File: config.mk
export PLATFORM = ihp-sg13g2
export DESIGN_NAME = button_input_bank
export DESIGN_NICKNAME = d
export VERILOG_FILES = /design/src/rtl/button_input_bank.sv
export SDC_FILE = /design/constraint.sdc
export NUM_CORES = 1
export LEC_CHECK = 0
export BUFFER_PORTS_ARGS = -buffer_cell sg13g2_buf_4
export CAP_MARGIN = 10
export CORE_MARGIN = 25
export CORE_UTILIZATION = 55
export DETAILED_ROUTE_END_ITERATION = 8
export PLACE_DENSITY = 0.81
export SYNTH_ARGS = -nofsm -noshare
export SYNTH_HDL_FRONTEND = slang
export SYNTH_HIERARCHICAL = 1
export SYNTH_SLANG_ARGS = --single-unit
File: constraint.sdc
create_clock -name Clk -period 1.1 [get_ports Clk]
set_input_delay 0.055 -clock Clk [delete_from_list [all_inputs] [get_ports Clk]]
set_output_delay 0.055 -clock Clk [all_outputs]
set_load 0.01 [all_outputs]
File: src/rtl/button_input_bank.sv
// button_input_bank: multi-channel button conditioner.
// Each channel normalises polarity, synchronises, debounces, and emits
// registered one-cycle event pulses (press, release, long-press, auto-repeat).
// Channels are fully independent and built from one lane module per channel.
//
// Ports:
//   Clk          system clock
//   RstN         asynchronous active-low reset
//   BtnRaw       raw asynchronous button inputs, one bit per channel
//   RepeatEnable per-channel auto-repeat enable (synchronous to Clk)
//   Level        debounced pressed state (1 = pressed)
//   PressPulse   one-cycle pulse on accepted press
//   ReleasePulse one-cycle pulse on accepted release
//   LongPulse    one-cycle pulse when hold reaches LONG_PRESS_CYCLES
//   RepeatPulse  one-cycle pulses every REPEAT_CYCLES after LongPulse

// Single-channel lane: synchroniser, debounce, event FSM.
module button_input_bank_lane #(
  parameter bit ACTIVE_LOW        = 1'b1,
  parameter int DEBOUNCE_CYCLES   = 250000,
  parameter int LONG_PRESS_CYCLES = 25000000,
  parameter int REPEAT_CYCLES     = 5000000
) (
  input  logic Clk,
  input  logic RstN,
  input  logic btn_raw,
  input  logic repeat_en,
  output logic level,
  output logic press_pulse,
  output logic release_pulse,
  output logic long_pulse,
  output logic repeat_pulse
);

  localparam int DCW  = (DEBOUNCE_CYCLES > 1) ? $clog2(DEBOUNCE_CYCLES) : 1;
  localparam int HMAX = (LONG_PRESS_CYCLES > REPEAT_CYCLES) ? LONG_PRESS_CYCLES : REPEAT_CYCLES;
  localparam int HCW  = (HMAX > 1) ? $clog2(HMAX) : 1;

  typedef enum logic [1:0] {IDLE, PRESSED, HELD} state_t;

  logic           p;
  logic [1:0]     sync_pipe;
  logic           s;
  logic [DCW-1:0] dc;
  logic [HCW-1:0] hc;
  logic           accept;
  logic           rise;
  logic           fall;
  state_t         state;

  // Normalised so that 1 always means pressed; reset value 0 = released.
  assign p = ACTIVE_LOW ? ~btn_raw : btn_raw;
  assign s = sync_pipe[1];

  always_ff @(posedge Clk or negedge RstN) begin
    if (!RstN) sync_pipe <= 2'b00;
    else       sync_pipe <= {sync_pipe[0], p};
  end

  // Accept a level change on the edge the mismatch has lasted long enough.
  // The FSM sees the same accept so its pulses line up with the Level edge.
  assign accept = (s != level) && (dc == DCW'(DEBOUNCE_CYCLES - 1));
  assign rise   = accept & s;
  assign fall   = accept & ~s;

  always_ff @(posedge Clk or negedge RstN) begin
    if (!RstN) begin
      level <= 1'b0;
      dc    <= '0;
    end else if (s == level) begin
      dc <= '0;
    end else if (accept) begin
      level <= s;
      dc    <= '0;
    end else begin
      dc <= dc + 1'b1;
    end
  end

  always_ff @(posedge Clk or negedge RstN) begin
    if (!RstN) begin
      state         <= IDLE;
      hc            <= '0;
      press_pulse   <= 1'b0;
      release_pulse <= 1'b0;
      long_pulse    <= 1'b0;
      repeat_pulse  <= 1'b0;
    end else begin
      press_pulse   <= 1'b0;
      release_pulse <= 1'b0;
      long_pulse    <= 1'b0;
      repeat_pulse  <= 1'b0;
      case (state)
        IDLE: begin
          hc <= '0;
          if (rise) begin
            press_pulse <= 1'b1;
            state       <= PRESSED;
          end
        end
        PRESSED: begin
          if (fall) begin
            release_pulse <= 1'b1;
            state         <= IDLE;
            hc            <= '0;
          end else if (hc == HCW'(LONG_PRESS_CYCLES - 1)) begin
            long_pulse <= 1'b1;
            state      <= HELD;
            hc         <= '0;
          end else begin
            hc <= hc + 1'b1;
          end
        end
        HELD: begin
          // Release wins over a coinciding repeat; a disabled repeat parks
          // hc at 0 so re-enabling restarts a full period.
          if (fall) begin
            release_pulse <= 1'b1;
            state         <= IDLE;
            hc            <= '0;
          end else if (!repeat_en) begin
            hc <= '0;
          end else if (hc == HCW'(REPEAT_CYCLES - 1)) begin
            repeat_pulse <= 1'b1;
            hc           <= '0;
          end else begin
            hc <= hc + 1'b1;
          end
        end
        default: begin
          state <= IDLE;
          hc    <= '0;
        end
      endcase
    end
  end

endmodule

module button_input_bank #(
  parameter int CHANNELS          = 4,
  parameter bit ACTIVE_LOW        = 1'b1,
  parameter int DEBOUNCE_CYCLES   = 250000,
  parameter int LONG_PRESS_CYCLES = 25000000,
  parameter int REPEAT_CYCLES     = 5000000
) (
  input  logic                Clk,
  input  logic                RstN,
  input  logic [CHANNELS-1:0] BtnRaw,
  input  logic [CHANNELS-1:0] RepeatEnable,
  output logic [CHANNELS-1:0] Level,
  output logic [CHANNELS-1:0] PressPulse,
  output logic [CHANNELS-1:0] ReleasePulse,
  output logic [CHANNELS-1:0] LongPulse,
  output logic [CHANNELS-1:0] RepeatPulse
);

  for (genvar g = 0; g < CHANNELS; g++) begin : g_lane
    button_input_bank_lane #(
      .ACTIVE_LOW       (ACTIVE_LOW),
      .DEBOUNCE_CYCLES  (DEBOUNCE_CYCLES),
      .LONG_PRESS_CYCLES(LONG_PRESS_CYCLES),
      .REPEAT_CYCLES    (REPEAT_CYCLES)
    ) u_lane (
      .Clk          (Clk),
      .RstN         (RstN),
      .btn_raw      (BtnRaw[g]),
      .repeat_en    (RepeatEnable[g]),
      .level        (Level[g]),
      .press_pulse  (PressPulse[g]),
      .release_pulse(ReleasePulse[g]),
      .long_pulse   (LongPulse[g]),
      .repeat_pulse (RepeatPulse[g])
    );
  end

endmodule

# Word level (Yosys, flattened, before mapping)
# Index checks and enable logic that the tools add are counted.
[word_totals] reg_bits=208 latchBits=0 ram_bits=0 mem_bits_ro=0 in_bits=10 out_inout_bits=20 word_cells=220 mem_count=0
[classes] addsub=8 mul=0 div_mod_pow=0 n_lt_le_gt_ge=0 n_eq_ne=40 n_shift=0 mux=96 bitwise=20 n_reduce_logical=20
[op_table] cell="two-way mux 25 bit" count=20
[op_table] cell="case mux 25 bit (2 select lines)" count=4
[op_table] cell="two-way mux 18 bit" count=8
[op_table] cell="adder 25 x 1 -> 25 bit, second input constant" count=4
[op_table] cell="== test 25 x 23 -> 1 bit, second input constant" count=4
[op_table] cell="== test 25 bit, second input constant" count=4
[op_table] cell="adder 18 x 1 -> 18 bit, second input constant" count=4
[op_table] cell="== test 18 bit, second input constant" count=4
[op_table] cell="two-way mux 1 bit" count=44
[op_table] cell="two-way mux 2 bit" count=16
[op_table] cell="case mux 2 bit (3 select lines)" count=4
[op_table] cell="inequality test 2 x 1 -> 1 bit, second input constant" count=8
[op_table] cell="inequality test 3 x 1 -> 1 bit, second input constant" count=4
[op_table] cell="NOT 1 bit" count=12
[op_table] cell="AND reduction 3 bit" count=4
[op_table] cell="AND 1 bit" count=8
[op_table] cell="== test 2 x 1 -> 1 bit, second input constant" count=4
[op_table] cell="== test 2 bit, second input constant" count=4
[op_table] cell="logical NOT 2 bit" count=4
[op_table] cell="AND reduction 2 bit" count=4
[op_table] cell="OR reduction 2 bit" count=4
[op_table] cell="== test 1 bit" count=4
[op_table] cell="logical AND 1 bit" count=4
[op_table] cell="inequality test 1 bit" count=4

# Depth between registers and ports, before layout
# Gate-level depths: netlist of run 1.
[depth] depth_word=5 mapped_depth=7 depth_no_buf=5

# Modules after synthesis
# Netlist of run 1, hierarchy kept.
[modules_own_cells] module="button_input_bank_lane (g_lane[0].u_lane ...)" n_inst=3 cells_each=258 area_each_um2=4637.5 seq_area_each_um2=2547.4
[modules_own_cells] module="button_input_bank_lane (g_lane[3].u_lane)" n_inst=1 cells_each=251 area_each_um2=4590.4 seq_area_each_um2=2547.4

# Worst setup path after synthesis of run 1
# No wires, ideal clock.
[synth_path] path_kind="register to register" start="reg g_lane[0].u_lane.hc[1]" end="reg g_lane[0].u_lane.hc[21]" arrival_ns=1.110 path_slack_ns=-0.139 stages_incl_launch_ff=7 path_buffers=1 synth_period_minus_slack_ns=1.239 cell_sequence="dfrbpq_1 > nand4_1 > buf_2 > nor4_2 > nand4_1 > xor2_1 > nor3_2"
[synth_via] elab_chain_len=5
[synth_lines] element="start, declared" line_no="45" text="logic [HCW-1:0] hc;"
[synth_lines] element="start signal, assigned" line_no="111" text="hc <= hc + 1'b1;"
[synth_lines] element="start signal, assigned" line_no="127" text="hc <= hc + 1'b1;"
[synth_lines] element="adder 25 x 1 -> 25 bit / == test 25 x 23 -> 1 bit (equally long branches)" line_no="111, 127, 123"
[synth_lines] element="two-way mux 25 bit" line_no="123" text="end else if (hc == HCW'(REPEAT_CYCLES - 1)) begin"
[synth_lines] element="two-way mux 25 bit" line_no="121" text="end else if (!repeat_en) begin"
[synth_lines] element="two-way mux 25 bit" line_no="117" text="if (fall) begin"
[synth_lines] element="case mux 25 bit (2 select lines) *" line_no="93" text="case (state)"
# Mark *: on every way between the ends. The rest lies on a longest branch, timed or not.
# A chain may end at the register's enable or synchronous reset.

# Final worst setup path of run 1
[layout_path] start="reg g_lane[0].u_lane.hc[11]" end="reg g_lane[0].u_lane.hc[17]"
# Same word-level chain as after synthesis.

==> results of run 1 <==
## logic make-up after synthesis
kind of cell	after synthesis	synth area share
buf+inv	62	0.0244
simple gates	548	0.272
compound gates	40	0.0218
flops	208	0.551
xor+xnor	166	0.130
mux	1	0.000981
## repair_timing
item                                    4_1_cts  5_1_grt
endpoints found under the hold margin         6        0
resized for setup                           134      129
endpoints found under the setup margin      143      172
setup buffers                                44       49
pin swaps                                    98       88
hold buffers                                  6        0
## power groups by stage
stage	sequential [mW]	combinational (mW)	clock [mW]
global placement	10.4	0.263	0
detailed placement	10.4	0.274	0
global route	10.3	0.335	6.50
floorplan	10.4	0.0584	0
finish	10.3	0.308	6.19
CTS	10.3	0.297	6.19
## routing by layer
| metal | track usage | vias to the layer above | part of all wire |
|---|---|---|---|
| Metal5 | 0 | - | 0.00090 |
| Metal4 | 0.00128 | 4 | 0.071 |
| Metal3 | 0.112 | 449 | 0.36 |
| Metal2 | 0.228 | 4356 | 0.57 |
| Metal1 | - | 4585 | - |
## Yosys cell counts, types with 10 or more instances
| cell type | n | area share |
|---|---|---|
| sg13g2_xor2_1 | 101 | 0.079 |
| sg13g2_nor2_1 | 147 | 0.058 |
| sg13g2_nand4_1 | 53 | 0.031 |
| sg13g2_xnor2_1 | 65 | 0.051 |
| sg13g2_buf_2 | 10 | 0.0049 |
| sg13g2_nand2_1 | 84 | 0.033 |
| sg13g2_and3_1 | 13 | 0.0089 |
| sg13g2_nand2b_1 | 13 | 0.0064 |
| sg13g2_nand3_1 | 56 | 0.027 |
| sg13g2_o21ai_1 | 11 | 0.0054 |
| sg13g2_inv_1 | 37 | 0.011 |
| sg13g2_nor4_1 | 30 | 0.018 |
| sg13g2_and4_1 | 14 | 0.011 |
| sg13g2_dfrbpq_1 | 208 | 0.55 |
| sg13g2_nor2b_1 | 18 | 0.0088 |
| sg13g2_nor3_1 | 74 | 0.036 |
| sg13g2_and2_1 | 14 | 0.0069 |
| sg13g2_a21oi_1 | 15 | 0.0074 |
## registers in the layout (all words and copies together) (netlist names)
signal,cells
g_lane.u_lane/release_pulse,4
g_lane.u_lane/state,8
g_lane.u_lane/repeat_pulse,4
g_lane.u_lane/dc,72
g_lane.u_lane/press_pulse,4
g_lane.u_lane/hc,100
g_lane.u_lane/sync_pipe,8
g_lane.u_lane/level,4
g_lane.u_lane/long_pulse,4
## layout by cell type (no fill, tap or decap), types with 14 or more instances in the layout
cell type / count
sg13g2_buf_1: 273
sg13g2_dfrbpq_1: 157
sg13g2_xor2_1: 101
sg13g2_nor2_1: 92
sg13g2_buf_2: 80
sg13g2_xnor2_1: 65
sg13g2_nand2_1: 64
sg13g2_nor3_2: 59
sg13g2_nand3_1: 56
sg13g2_nor2_2: 55
sg13g2_nand4_1: 53
sg13g2_dfrbpq_2: 51
sg13g2_buf_8: 43
sg13g2_buf_4: 40
sg13g2_inv_1: 37
sg13g2_buf_16: 30
sg13g2_nor4_2: 29
sg13g2_nor3_1: 24
sg13g2_nand2_2: 20
sg13g2_and2_1: 14
## worst reg2reg max path: cells and delay by family, from the launching register on
family                    cells  stage delay, ns
buffers and inverters         2            0.28
and+or+nand+nor               4            0.61
DFF                           1            0.19
xor gates and xnor gates      1            0.15
## layout make-up
cell class                 instances  area (µm²)
multi-input combinational        755        8850
clock buffer                      33        1390
inverter                          37         201
timing repair buffer             439        4370
sequential                       208       10300
fill                            1206        8090
## worst max path at each step
stage / to / slack, ns / start
floorplan: g_lane[0].u_lane/hc[15]$_DFF_PN0_ / -0.10 / g_lane[0].u_lane/dc[0]$_DFF_PN0_
global placement: g_lane[1].u_lane/hc[21]$_DFF_PN0_ / -0.10 / g_lane[1].u_lane/hc[3]$_DFF_PN0_
detailed placement: g_lane[1].u_lane/hc[21]$_DFF_PN0_ / -0.14 / g_lane[1].u_lane/hc[3]$_DFF_PN0_
CTS: g_lane[2].u_lane/hc[21]$_DFF_PN0_ / -0.13 / g_lane[2].u_lane/hc[2]$_DFF_PN0_
global route: g_lane[2].u_lane/hc[12]$_DFF_PN0_ / -0.34 / g_lane[2].u_lane/hc[20]$_DFF_PN0_
finish: g_lane[0].u_lane/hc[17]$_DFF_PN0_ / -0.25 / g_lane[0].u_lane/hc[11]$_DFF_PN0_
## metrics by stage
| stage | setup TNS [ns] | instances |
|---|---|---|
| finish | -15.14 | 1472 |
| global route | -25.62 | 1472 |
| CTS | -6.40 | 1431 |
| detailed placement | -7.43 | 1351 |
| global placement | -4.59 | 1351 |
| floorplan | -6.47 | 1025 |
==> results.txt, run 1 <==
----------------------------------------------------
[Outcome]
  Outcome ... finished, violations left
  Failing checks ... negative setup slack

[Floorplan]
  Die width ... 233 µm
  Number of tap cells inserted ... 0
  Die footprint ... 54500 µm²
  Overall die height ... 233 µm
  Number of core rows ... 48
  Number of primary I/O pins ... 30
  Effective utilization at floorplan ... 0.558
  Core ar. ... 33200 µm²

[Power and ir drop]
  Combinational share of power ... 0.018
  Reported net switching power ... roughly 2.4 mW
  Final Total Pwr ... 16.8 mW
  Clock share of power ... 0.368
  Power density over cell area ... 670 nW/µm²
  Leakage dissipation ... 721 nW
  Switching Fraction ... 0.142
  Sequential fraction of design power ... 0.614
  Cell internal pwr ... approximately 14 mW
  Largest vdd supply drop ... 11.0 mV

[Detailed routing]
  Antenna-violating nets left ... 0
  DR vias/cell ... between 6 and 7
  Routed length per instance ... 26.5 µm
  Number of design rule violations left after detail routing ... 0
  Amount of wire on Metal3 after detailed routing ... ~14 mm
  Routed wire length ... a little under 40 mm
  Routed length on Metal4 ... roughly 2.8 mm
  First-pass iteration count of the detailed router ... 4
  Initial drt markers ... 589
  Detailed-routing wirelength on Metal2 ... 22.1 mm
  Vias after detailed routing ... 9394

[Place]
  IO buf count ... 29
  Pre-CTS WS ... -0.143 ns
  Area post-placement ... 21600 µm²
  RD Place Congestion ... 0.479
  Placed wire-length estimate ... ~23 mm

[Yosys]
  Dominant synthesized flop cell ... sg13g2_dfrbpq_1
  Syn Std Cell Area ... 18500 µm²
  Synth warn ... 7
  Synth cell types ... 31
  Sequential area share after synthesis ... 0.551
  Instance count of the mapped netlist ... 1025
  Mean Syn Cell Area ... 18.1 µm²
  Synthesized Nets ... 1035
  Register bit total from synthesis ... approximately 210

[Setup path]
  Data arrival time of the critical path ... 1.54 ns
  Buf/Inv on CP ... 2
  Worst setup SP type ... flip-flop
  Critical-path maximum fanout ... 8
  Crit path depth ... 7
  R2r endpoint ... g_lane[0].u_lane/hc[17]$_DFF_PN0_
  Cells traversed along the worst timing path ... nand4_1, nor4_2, buf_2, buf_2, nand3_1, xor2_1, nor2_2
  Reg2reg setup slack ... -0.25 ns
  Worst Setup Path Type ... flip-flop to flip-flop
  Critical path endpoint category ... flip-flop
  Worst Path Required ... roughly 1.3 ns
  Cell at the slowest stage of the critical path ... sg13g2_nor4_2
  Origin of the critical flop-to-flop path ... g_lane[0].u_lane/hc[11]$_DFF_PN0_
  R2R depth ... 7
  Critical path's most frequent cell ... sg13g2_buf_2
  Family with the most delay on the worst path ... simple AND/OR/NAND/NOR gates
  Maximum cell stage delay along the critical path ... 0.21 ns

[Hold path]
  Worst-case hold path end point ... g_lane[1].u_lane/hc[8]$_DFF_PN0_
  Min-Delay Path Depth ... 4
  Hold wc startpoint ... RepeatEnable[1]
  Class of the tightest hold or removal check ... primary input to flip-flop

[Clocking]
  Clock edge transition at the registers on the reported setup and hold paths ... 0.03 ns
  Clk Latency, worst-skew pair ... 0.31 ns
  Clock buffers created by TritonCTS ... 31
  Depth of the CTS H-tree ... 2
  Number of buffers on the longest clock path ... 3
  CTS Root Buffer Type ... sg13g2_buf_8
  Number of sinks driven by the clock tree ... 208
  CTS tree ... done

[Timing]
  Period Utilization, post-route ... 1.22
  Worst Setup Slack, final ... -0.247 ns
  Time the final worst path needs with I/O delays and setup ... 1.35 ns
  Max-fanout violation count ... 0
  Number of hold violations in the final report ... 0
  Worst slew margin relative to its limit ... 0.885
  Final count of negative-setup-slack endpoints ... 132
  Clock skew after layout ... 0.00837 ns
  Worst hold slack after final layout ... ~0.078 ns
  Slew Limit Fails ... 0
  Maximum clock frequency ... approximately 740 MHz
  RSZ-0062 raised after global routing ... true
  Transition time of the tightest slew-check pin ... 0.288 ns

[Layout]
  Area added between synthesis and finish ... 35.6%
  Final core occ ... 0.756
  Diode count ... 0
  Fraction of final layout cells sized beyond drive strength 1 ... 0.298
  Number of nets in the layout ... 1482
  Cell area after layout ... 25100 µm²

[Global routing]
  Via count of the first global-routing pass ... 8791
  Global Route Usage Sum ... 0.0822
  Final global-route overflow total ... 0
  Pin count of the biggest net entering global routing ... 9
  Initial antenna violation count ... 0
  Global-route wire length before repair ... 55.4 mm

[Run]
  Max-Cap Viols ... 0

----------------------------------------------------
No activity file was read; power rests on OpenSTA's default activity.
==> inputs of run 2 (changes only) <==
- CORE_UTILIZATION: 55 -> 56
- CTS_BUF_LIST: not set -> sg13g2_buf_8
- PLACE_DENSITY: 0.81 -> 0.82
==> run 2 against run 1 <==
Effect of this change: the run still ends with negative setup slack unresolved; critical path depth is 1 higher; die area is 1.4% lower; register-to-register slack hardly changed; sequential power hardly changed; critical endpoint is now g_lane[2].u_lane/hc[19]$_DFF_PN0_; largest power group unchanged.
==> results.txt, run 2 (synthesis gave the netlist of run 1 again) <==
----------------------------------------------------
[Outcome]
  Outcome ... finished, violations left
  Failing checks ... negative setup slack

[Timing]
  Final count of negative-setup-slack endpoints ... 137 (+3.8%)
  Maximum clock frequency ... 743 MHz (about the same)
  Worst slew margin relative to its limit ... 0.889 (+0.00382)
  Slew Limit Fails ... 0 (unchanged)
  Transition time of the tightest slew-check pin ... 0.279 ns (-0.00958 ns)
  Max-fanout violation count ... 0 (unchanged)
  Number of hold violations in the final report ... 0 (unchanged)
  RSZ-0062 raised after global routing ... true
  Worst Setup Slack, final ... -0.247 ns (+0.000200 ns)
  Time the final worst path needs with I/O delays and setup ... 1.35 ns (-0.000200 ns)
  Period Utilization, post-route ... 1.22 (about the same)
  Clock skew after layout ... 0.0103 ns (+0.00192 ns)

[Clocking]
  Depth of the CTS H-tree ... 2 (unchanged)
  Number of buffers on the longest clock path ... 3 (unchanged)
  Clock edge transition at the registers on the reported setup and hold paths ... 0.03 ns (about the same)
  Clk Latency, worst-skew pair ... 0.27 ns (-0.04 ns)
  Clock buffers created by TritonCTS ... 31 (unchanged)
  CTS Root Buffer Type ... sg13g2_buf_8
  CTS tree ... done
  Number of sinks driven by the clock tree ... 208 (unchanged)

[Layout]
  Most frequent cells in the layout ... sg13g2_buf_1 (291), sg13g2_dfrbpq_1 (159), sg13g2_xor2_1 (101), sg13g2_nor2_1 (84), sg13g2_buf_8 (75)
  Register ranked first by flip-flop count ... g_lane.u_lane/hc
  Fraction of final layout cells sized beyond drive strength 1 ... 0.292 (-0.00603)
  Diode count ... 0 (unchanged)
  Number of nets in the layout ... 1485 (+0.20%)
  Most common library cell in the layout ignoring fill and taps ... sg13g2_buf_1
  Cell area after layout ... 24500 µm² (-2.4%)
  Area added between synthesis and finish ... 32.4%
  Max FFs per register ... 100 (unchanged)
  Top Registers ... g_lane.u_lane/hc (100), g_lane.u_lane/dc (72)

[Place]
  Pre-CTS WS ... -0.181 ns (-0.0375 ns)
  Area post-placement ... 21600 µm² (+0.27%)
  IO buf count ... 29 (unchanged)
  RD Place Congestion ... 0.467 (-2.6%)
  Placed wire-length estimate ... 23.3 mm (+1.9%)

[Detailed routing]
  Routed length per instance ... 24.3 µm (-8.1%)
  Vias after detailed routing ... 9043 (-3.7%)
  First-pass iteration count of the detailed router ... 5 (+1)
  Initial drt markers ... 608 (+3.2%)
  Antenna-violating nets left ... 0 (unchanged)
  Routed wire length ... 35.9 mm (-7.9%)
  Number of design rule violations left after detail routing ... 0 (unchanged)
  DR vias/cell ... 6.13 (-3.9%)

[Global routing]
  Initial antenna violation count ... 0 (unchanged)
  Global Route Usage Sum ... 0.0786 (-0.00356)
  Final global-route overflow total ... 0 (unchanged)
  Pin count of the biggest net entering global routing ... 9 (unchanged)
  Via count of the first global-routing pass ... 8746 (-0.51%)
  Global-route wire length before repair ... 53.2 mm (-4.1%)

[Hold path]
  Class of the tightest hold or removal check ... primary input to asynchronous set/reset pin

[Power and ir drop]
  Power density over cell area ... 596 nW/µm² (-11%)
  Leakage dissipation ... 674 nW (-6.6%)
  Final Total Pwr ... 14.6 mW (-13%)
  Largest vdd supply drop ... 7.14 mV (-35%)

[Setup path]
  Worst Setup Path Type ... flip-flop to flip-flop
  Critical-path maximum fanout ... 6 (-2)
  Worst setup SP type ... flip-flop
  Worst Path Required ... 1.25 ns (-0.04 ns)
  Data arrival time of the critical path ... 1.50 ns (-0.04 ns)
  Critical path endpoint category ... flip-flop

[Floorplan]
  Die footprint ... 53700 µm² (-1.4%)
  Number of core rows ... 47 (-2.1%)
  Number of tap cells inserted ... 0 (unchanged)
  Effective utilization at floorplan ... 0.576 (+0.0179)
  Die width ... 232 µm (-0.70%)
  Core ar. ... 32100 µm² (-3.1%)
  Overall die height ... 232 µm (-0.70%)
  Number of primary I/O pins ... 30 (unchanged)

[Run]
  Max-Cap Viols ... 0 (unchanged)

----------------------------------------------------
## run 2: cell types whose count changed in the layout (fill, tap and decap cells not counted), sizes merged
cell and delta:
dlygate4sd3 -1, buf +4
## run 2: repair_timing
| item | in CTS | in global routing |
|---|---|---|
| hold buffers | 5 | 0 |
| endpoints found under the setup margin | 136 | 174 |
| resized for setup | 104 | 157 |
| endpoints found under the hold margin | 5 | 0 |
| pin swaps | 80 | 126 |
| setup buffers | 34 | 49 |
## run 2: path summary, 6_finish.rpt
kind,startpoint,to,slack (ns),depth (start not counted)
min in group Clk,RepeatEnable[0],g_lane[0].u_lane/repeat_pulse$_DFF_PN0_,0.11,4
hold / removal,RstN,g_lane[2].u_lane/hc[11]$_DFF_PN0_,0.11,2
hold reg to reg,g_lane[3].u_lane/sync_pipe[0]$_DFF_PN0_,g_lane[3].u_lane/sync_pipe[1]$_DFF_PN0_,0.19,0
max in group asynchronous,RstN,g_lane[0].u_lane/hc[20]$_DFF_PN0_,0.36,5
setup / recovery,g_lane[2].u_lane/hc[3]$_DFF_PN0_,g_lane[2].u_lane/hc[19]$_DFF_PN0_,-0.25,8
setup reg to reg,g_lane[2].u_lane/hc[3]$_DFF_PN0_,g_lane[2].u_lane/hc[19]$_DFF_PN0_,-0.25,8
## run 2: power by group
group          switching (mW)  internal, mW  total [mW]
clock                    1.81          2.21        4.02
combinational           0.182         0.105       0.287
sequential             0.0170          10.3        10.3
## run 2: per-stage QoR
step           TNS (ns)  utilization  hold WS [ns]  std cells
2_1_floorplan     -6.47            -         0.106       1025
3_3_place_gp      -3.66        0.672         0.178       1363
3_5_place_dp      -8.43        0.672         0.177       1364
4_1_cts           -7.40        0.726        0.0891       1435
5_1_grt          -23.08        0.762        0.0970       1475
6_report         -12.35        0.762         0.110       1475
## run 2: worst max-delay path: stages (launching register included)
cell	delay, ns
sg13g2_dfrbpq_2	0.19
sg13g2_nand4_1	0.14
sg13g2_buf_1	0.11
sg13g2_nor3_2	0.11
sg13g2_buf_2	0.12
sg13g2_nand4_1	0.17
sg13g2_a22oi_1	0.17
sg13g2_buf_4	0.17
sg13g2_nor3_2	0.05
## run 2: area by class of cell
class                      count  area (µm²)
sequential                   208       10300
multi-input combinational    755        8890
fill                        1184        7660
timing repair buffer         442        4340
clock buffer                  33         778
inverter                      37         201
## run 2: routing by layer
metal	global-route usage	part of all wire	wire length, µm	up-vias
Metal5	0	0.00036	13	-
Metal4	0.000721	0.056	2000	2
Metal3	0.116	0.38	13600	374
Metal2	0.208	0.57	20300	4065
Metal1	-	-	-	4602
==> inputs of run 3 (changes only) <==
- REMOVE_ABC_BUFFERS: not set -> 1
- SKIP_CTS_REPAIR_TIMING: not set -> 1
==> run 3 against run 2 <==
Effect of this change: register-to-register slack improved by 0.02 ns; wire length rose by 0.68%; global-route usage fell by 0.58 points; first-iteration DRC count rose by 4.1%; the run still ends with negative setup slack unresolved; clock skew fell by 0.0037 ns; flip-flop and latch count did not move; worst setup slack improved by 0.025 ns; utilization fell by 0.89 points.
==> results.txt, run 3 (synthesis gave the netlist of run 1 again) <==
----------------------------------------------------
[Outcome]
  Outcome ... finished, violations left
  Failing checks ... negative setup slack

[Clocking]
  Depth of the CTS H-tree ... 2 (unchanged)
  CTS Root Buffer Type ... sg13g2_buf_8
  Clk Latency, worst-skew pair ... 0.27 ns (about the same)
  Clock buffers created by TritonCTS ... 31 (unchanged)
  Clock edge transition at the registers on the reported setup and hold paths ... 0.03 ns (about the same)
  CTS tree ... done
  Number of buffers on the longest clock path ... 3 (unchanged)
  Number of sinks driven by the clock tree ... 208 (unchanged)

[Setup path]
  Worst Setup Path Type ... flip-flop to flip-flop
  Worst Path Required ... 1.24 ns (about the same)
  Critical path endpoint category ... flip-flop
  Worst Setup SP ... g_lane[2].u_lane/hc[10]$_DFF_PN0_
  Worst setup SP type ... flip-flop
  Critical-path maximum fanout ... 6 (unchanged)
  Origin of the critical flop-to-flop path ... g_lane[2].u_lane/hc[10]$_DFF_PN0_
  Reg2reg setup slack ... -0.22 ns (+0.02 ns)
  Data arrival time of the critical path ... 1.46 ns (-0.04 ns)

[Detailed routing]
  Routed wire length ... 36.1 mm (+0.68%)
  Number of design rule violations left after detail routing ... 0 (unchanged)
  Antenna-violating nets left ... 0 (unchanged)
  First-pass iteration count of the detailed router ... 5 (unchanged)
  Routed length per instance ... 24.4 µm (+0.48%)
  Vias after detailed routing ... 9057 (+0.15%)
  DR vias/cell ... 6.13 (about the same)
  Initial drt markers ... 633 (+4.1%)

[Timing]
  Final count of negative-setup-slack endpoints ... 133 (-2.9%)
  Worst slew margin relative to its limit ... 0.892 (+0.00370)
  Total Negative Setup Slacks ... -11.95 ns (+0.402 ns)
  Number of hold violations in the final report ... 0 (unchanged)
  Transition time of the tightest slew-check pin ... 0.270 ns (-0.00927 ns)
  Worst Setup Slack, final ... -0.222 ns (+0.0248 ns)
  Maximum clock frequency ... 757 MHz (+1.9%)
  Max-fanout violation count ... 0 (unchanged)
  Period Utilization, post-route ... 1.20 (-0.0226)
  Worst hold slack after final layout ... 0.0210 ns (-0.0889 ns)
  RSZ-0062 raised after global routing ... true
  Time the final worst path needs with I/O delays and setup ... 1.32 ns (-0.0248 ns)
  Clock skew after layout ... 0.00661 ns (-0.00368 ns)
  Slew Limit Fails ... 0 (unchanged)

[Layout]
  Area added between synthesis and finish ... 30.8%
  Most frequent cells in the layout ... sg13g2_buf_1 (290), sg13g2_dfrbpq_1 (185), sg13g2_nor2_1 (102), sg13g2_xor2_1 (101), sg13g2_buf_2 (76)
  Fraction of final layout cells sized beyond drive strength 1 ... 0.257 (-0.0351)
  Diode count ... 0 (unchanged)
  Final cell count without fillers ... 1478 (+0.20%)
  Cell area after layout ... 24200 µm² (-1.2%)
  Number of nets in the layout ... 1488 (+0.20%)
  Most common library cell in the layout ignoring fill and taps ... sg13g2_buf_1
  Top Registers ... g_lane.u_lane/hc (100), g_lane.u_lane/dc (72)
  Final core occ ... 0.753 (-0.00892)
  Register ranked first by flip-flop count ... g_lane.u_lane/hc
  Max FFs per register ... 100 (unchanged)

[Floorplan]
  Core ar. ... 32100 µm² (unchanged)
  Die footprint ... 53700 µm² (unchanged)
  Overall die height ... 232 µm (unchanged)
  Number of tap cells inserted ... 0 (unchanged)
  Die width ... 232 µm (unchanged)
  Number of primary I/O pins ... 30 (unchanged)
  Effective utilization at floorplan ... 0.576 (unchanged)
  Number of core rows ... 47 (unchanged)

[Power and ir drop]
  Largest vdd supply drop ... 9.76 mV (+37%)
  Combinational share of power ... 0.020 (about the same)
  Power density over cell area ... 604 nW/µm² (+1.4%)
  Sequential fraction of design power ... 0.703 (-0.002)
  Cell internal pwr ... 12.6 mW (about the same)
  Leakage dissipation ... 677 nW (+0.54%)
  Switching Fraction ... 0.139 (+0.00150)
  Reported net switching power ... 2.03 mW (+1.3%)
  Clock share of power ... 0.276 (about the same)

[Global routing]
  Final global-route overflow total ... 0 (unchanged)
  Via count of the first global-routing pass ... 8499 (-2.8%)
  Pin count of the biggest net entering global routing ... 9 (unchanged)
  Initial antenna violation count ... 0 (unchanged)
  Global Route Usage Sum ... 0.0729 (-0.00575)
  Global-route wire length before repair ... 50.1 mm (-5.8%)

[Run]
  Max-Cap Viols ... 0 (unchanged)

[Place]
  Placed Cells ... 1359 (-0.37%)
  IO buf count ... 29 (unchanged)
  Placed wire-length estimate ... 22.6 mm (-2.9%)
  RD Place Congestion ... 0.475 (+1.7%)
  Area post-placement ... 21400 µm² (-0.87%)

[Hold path]
  Class of the tightest hold or removal check ... primary input to asynchronous set/reset pin

----------------------------------------------------
run 3: cell count changes in the layout (fill, tap and decap cells not counted), moves of 4 or more:
cell / previous run / this run
sg13g2_buf_8: 75 / 64
sg13g2_dfrbpq_2: 49 / 23
sg13g2_dfrbpq_1: 159 / 185
sg13g2_buf_4: 39 / 43
sg13g2_nor2_1: 84 / 102
sg13g2_nor2_2: 63 / 45
sg13g2_nor3_2: 67 / 60
sg13g2_buf_2: 65 / 76
sg13g2_nor3_1: 16 / 23
run 3: power groups by stage:
stage	Combinational, mW	Sequential, mW	Clock [mW]
2_1_floorplan	0.0536	10.4	0
3_3_place_gp	0.269	10.4	0
3_5_place_dp	0.278	10.4	0
4_1_cts	0.279	10.3	4.05
5_1_grt	0.326	10.3	4.32
6_report	0.298	10.3	4.04
run 3: through the flow:
stage / power [mW] / worst slack, ns
global route: 14.9 / -0.286
floorplan: 10.5 / -0.319
finish: 14.6 / -0.222
global placement: 10.7 / -0.108
detailed placement: 10.7 / -0.214
CTS: 14.6 / -0.232
run 3: cell type report:
class                   instances  area (µm²)
flip-flops and latches        208       10200
multi-input cells             755        8760
clock buffers                  33         778
inverters                      37         201
repair buffers                445        4230
fillers                      1231        7950
run 3: path summary, 6_finish.rpt:
kind	endpoint	cells past startpoint
setup / recovery	g_lane[2].u_lane/hc[19]$_DFF_PN0_	7
hold / removal	g_lane[1].u_lane/dc[16]$_DFF_PN0_	1
setup reg to reg	g_lane[2].u_lane/hc[19]$_DFF_PN0_	7
hold reg to reg	g_lane[2].u_lane/sync_pipe[1]$_DFF_PN0_	0
max in group asynchronous	g_lane[2].u_lane/hc[16]$_DFF_PN0_	4
min in group Clk	g_lane[0].u_lane/repeat_pulse$_DFF_PN0_	4
run 3: layer usage:
layer	global-route usage	wire (µm)	up-vias
Metal1	-	-	4597
Metal5	0	3	-
Metal3	0.109	13400	344
Metal2	0.190	20900	4114
Metal4	0.000881	1830	2
run 3: critical path, cell delays in order (launching register included):
cell	delay (ns)
sg13g2_dfrbpq_2	0.20
sg13g2_nand4_1	0.13
sg13g2_buf_2	0.12
sg13g2_nor4_2	0.19
sg13g2_buf_2	0.16
sg13g2_nand3_1	0.15
sg13g2_xor2_1	0.15
sg13g2_nor3_2	0.09
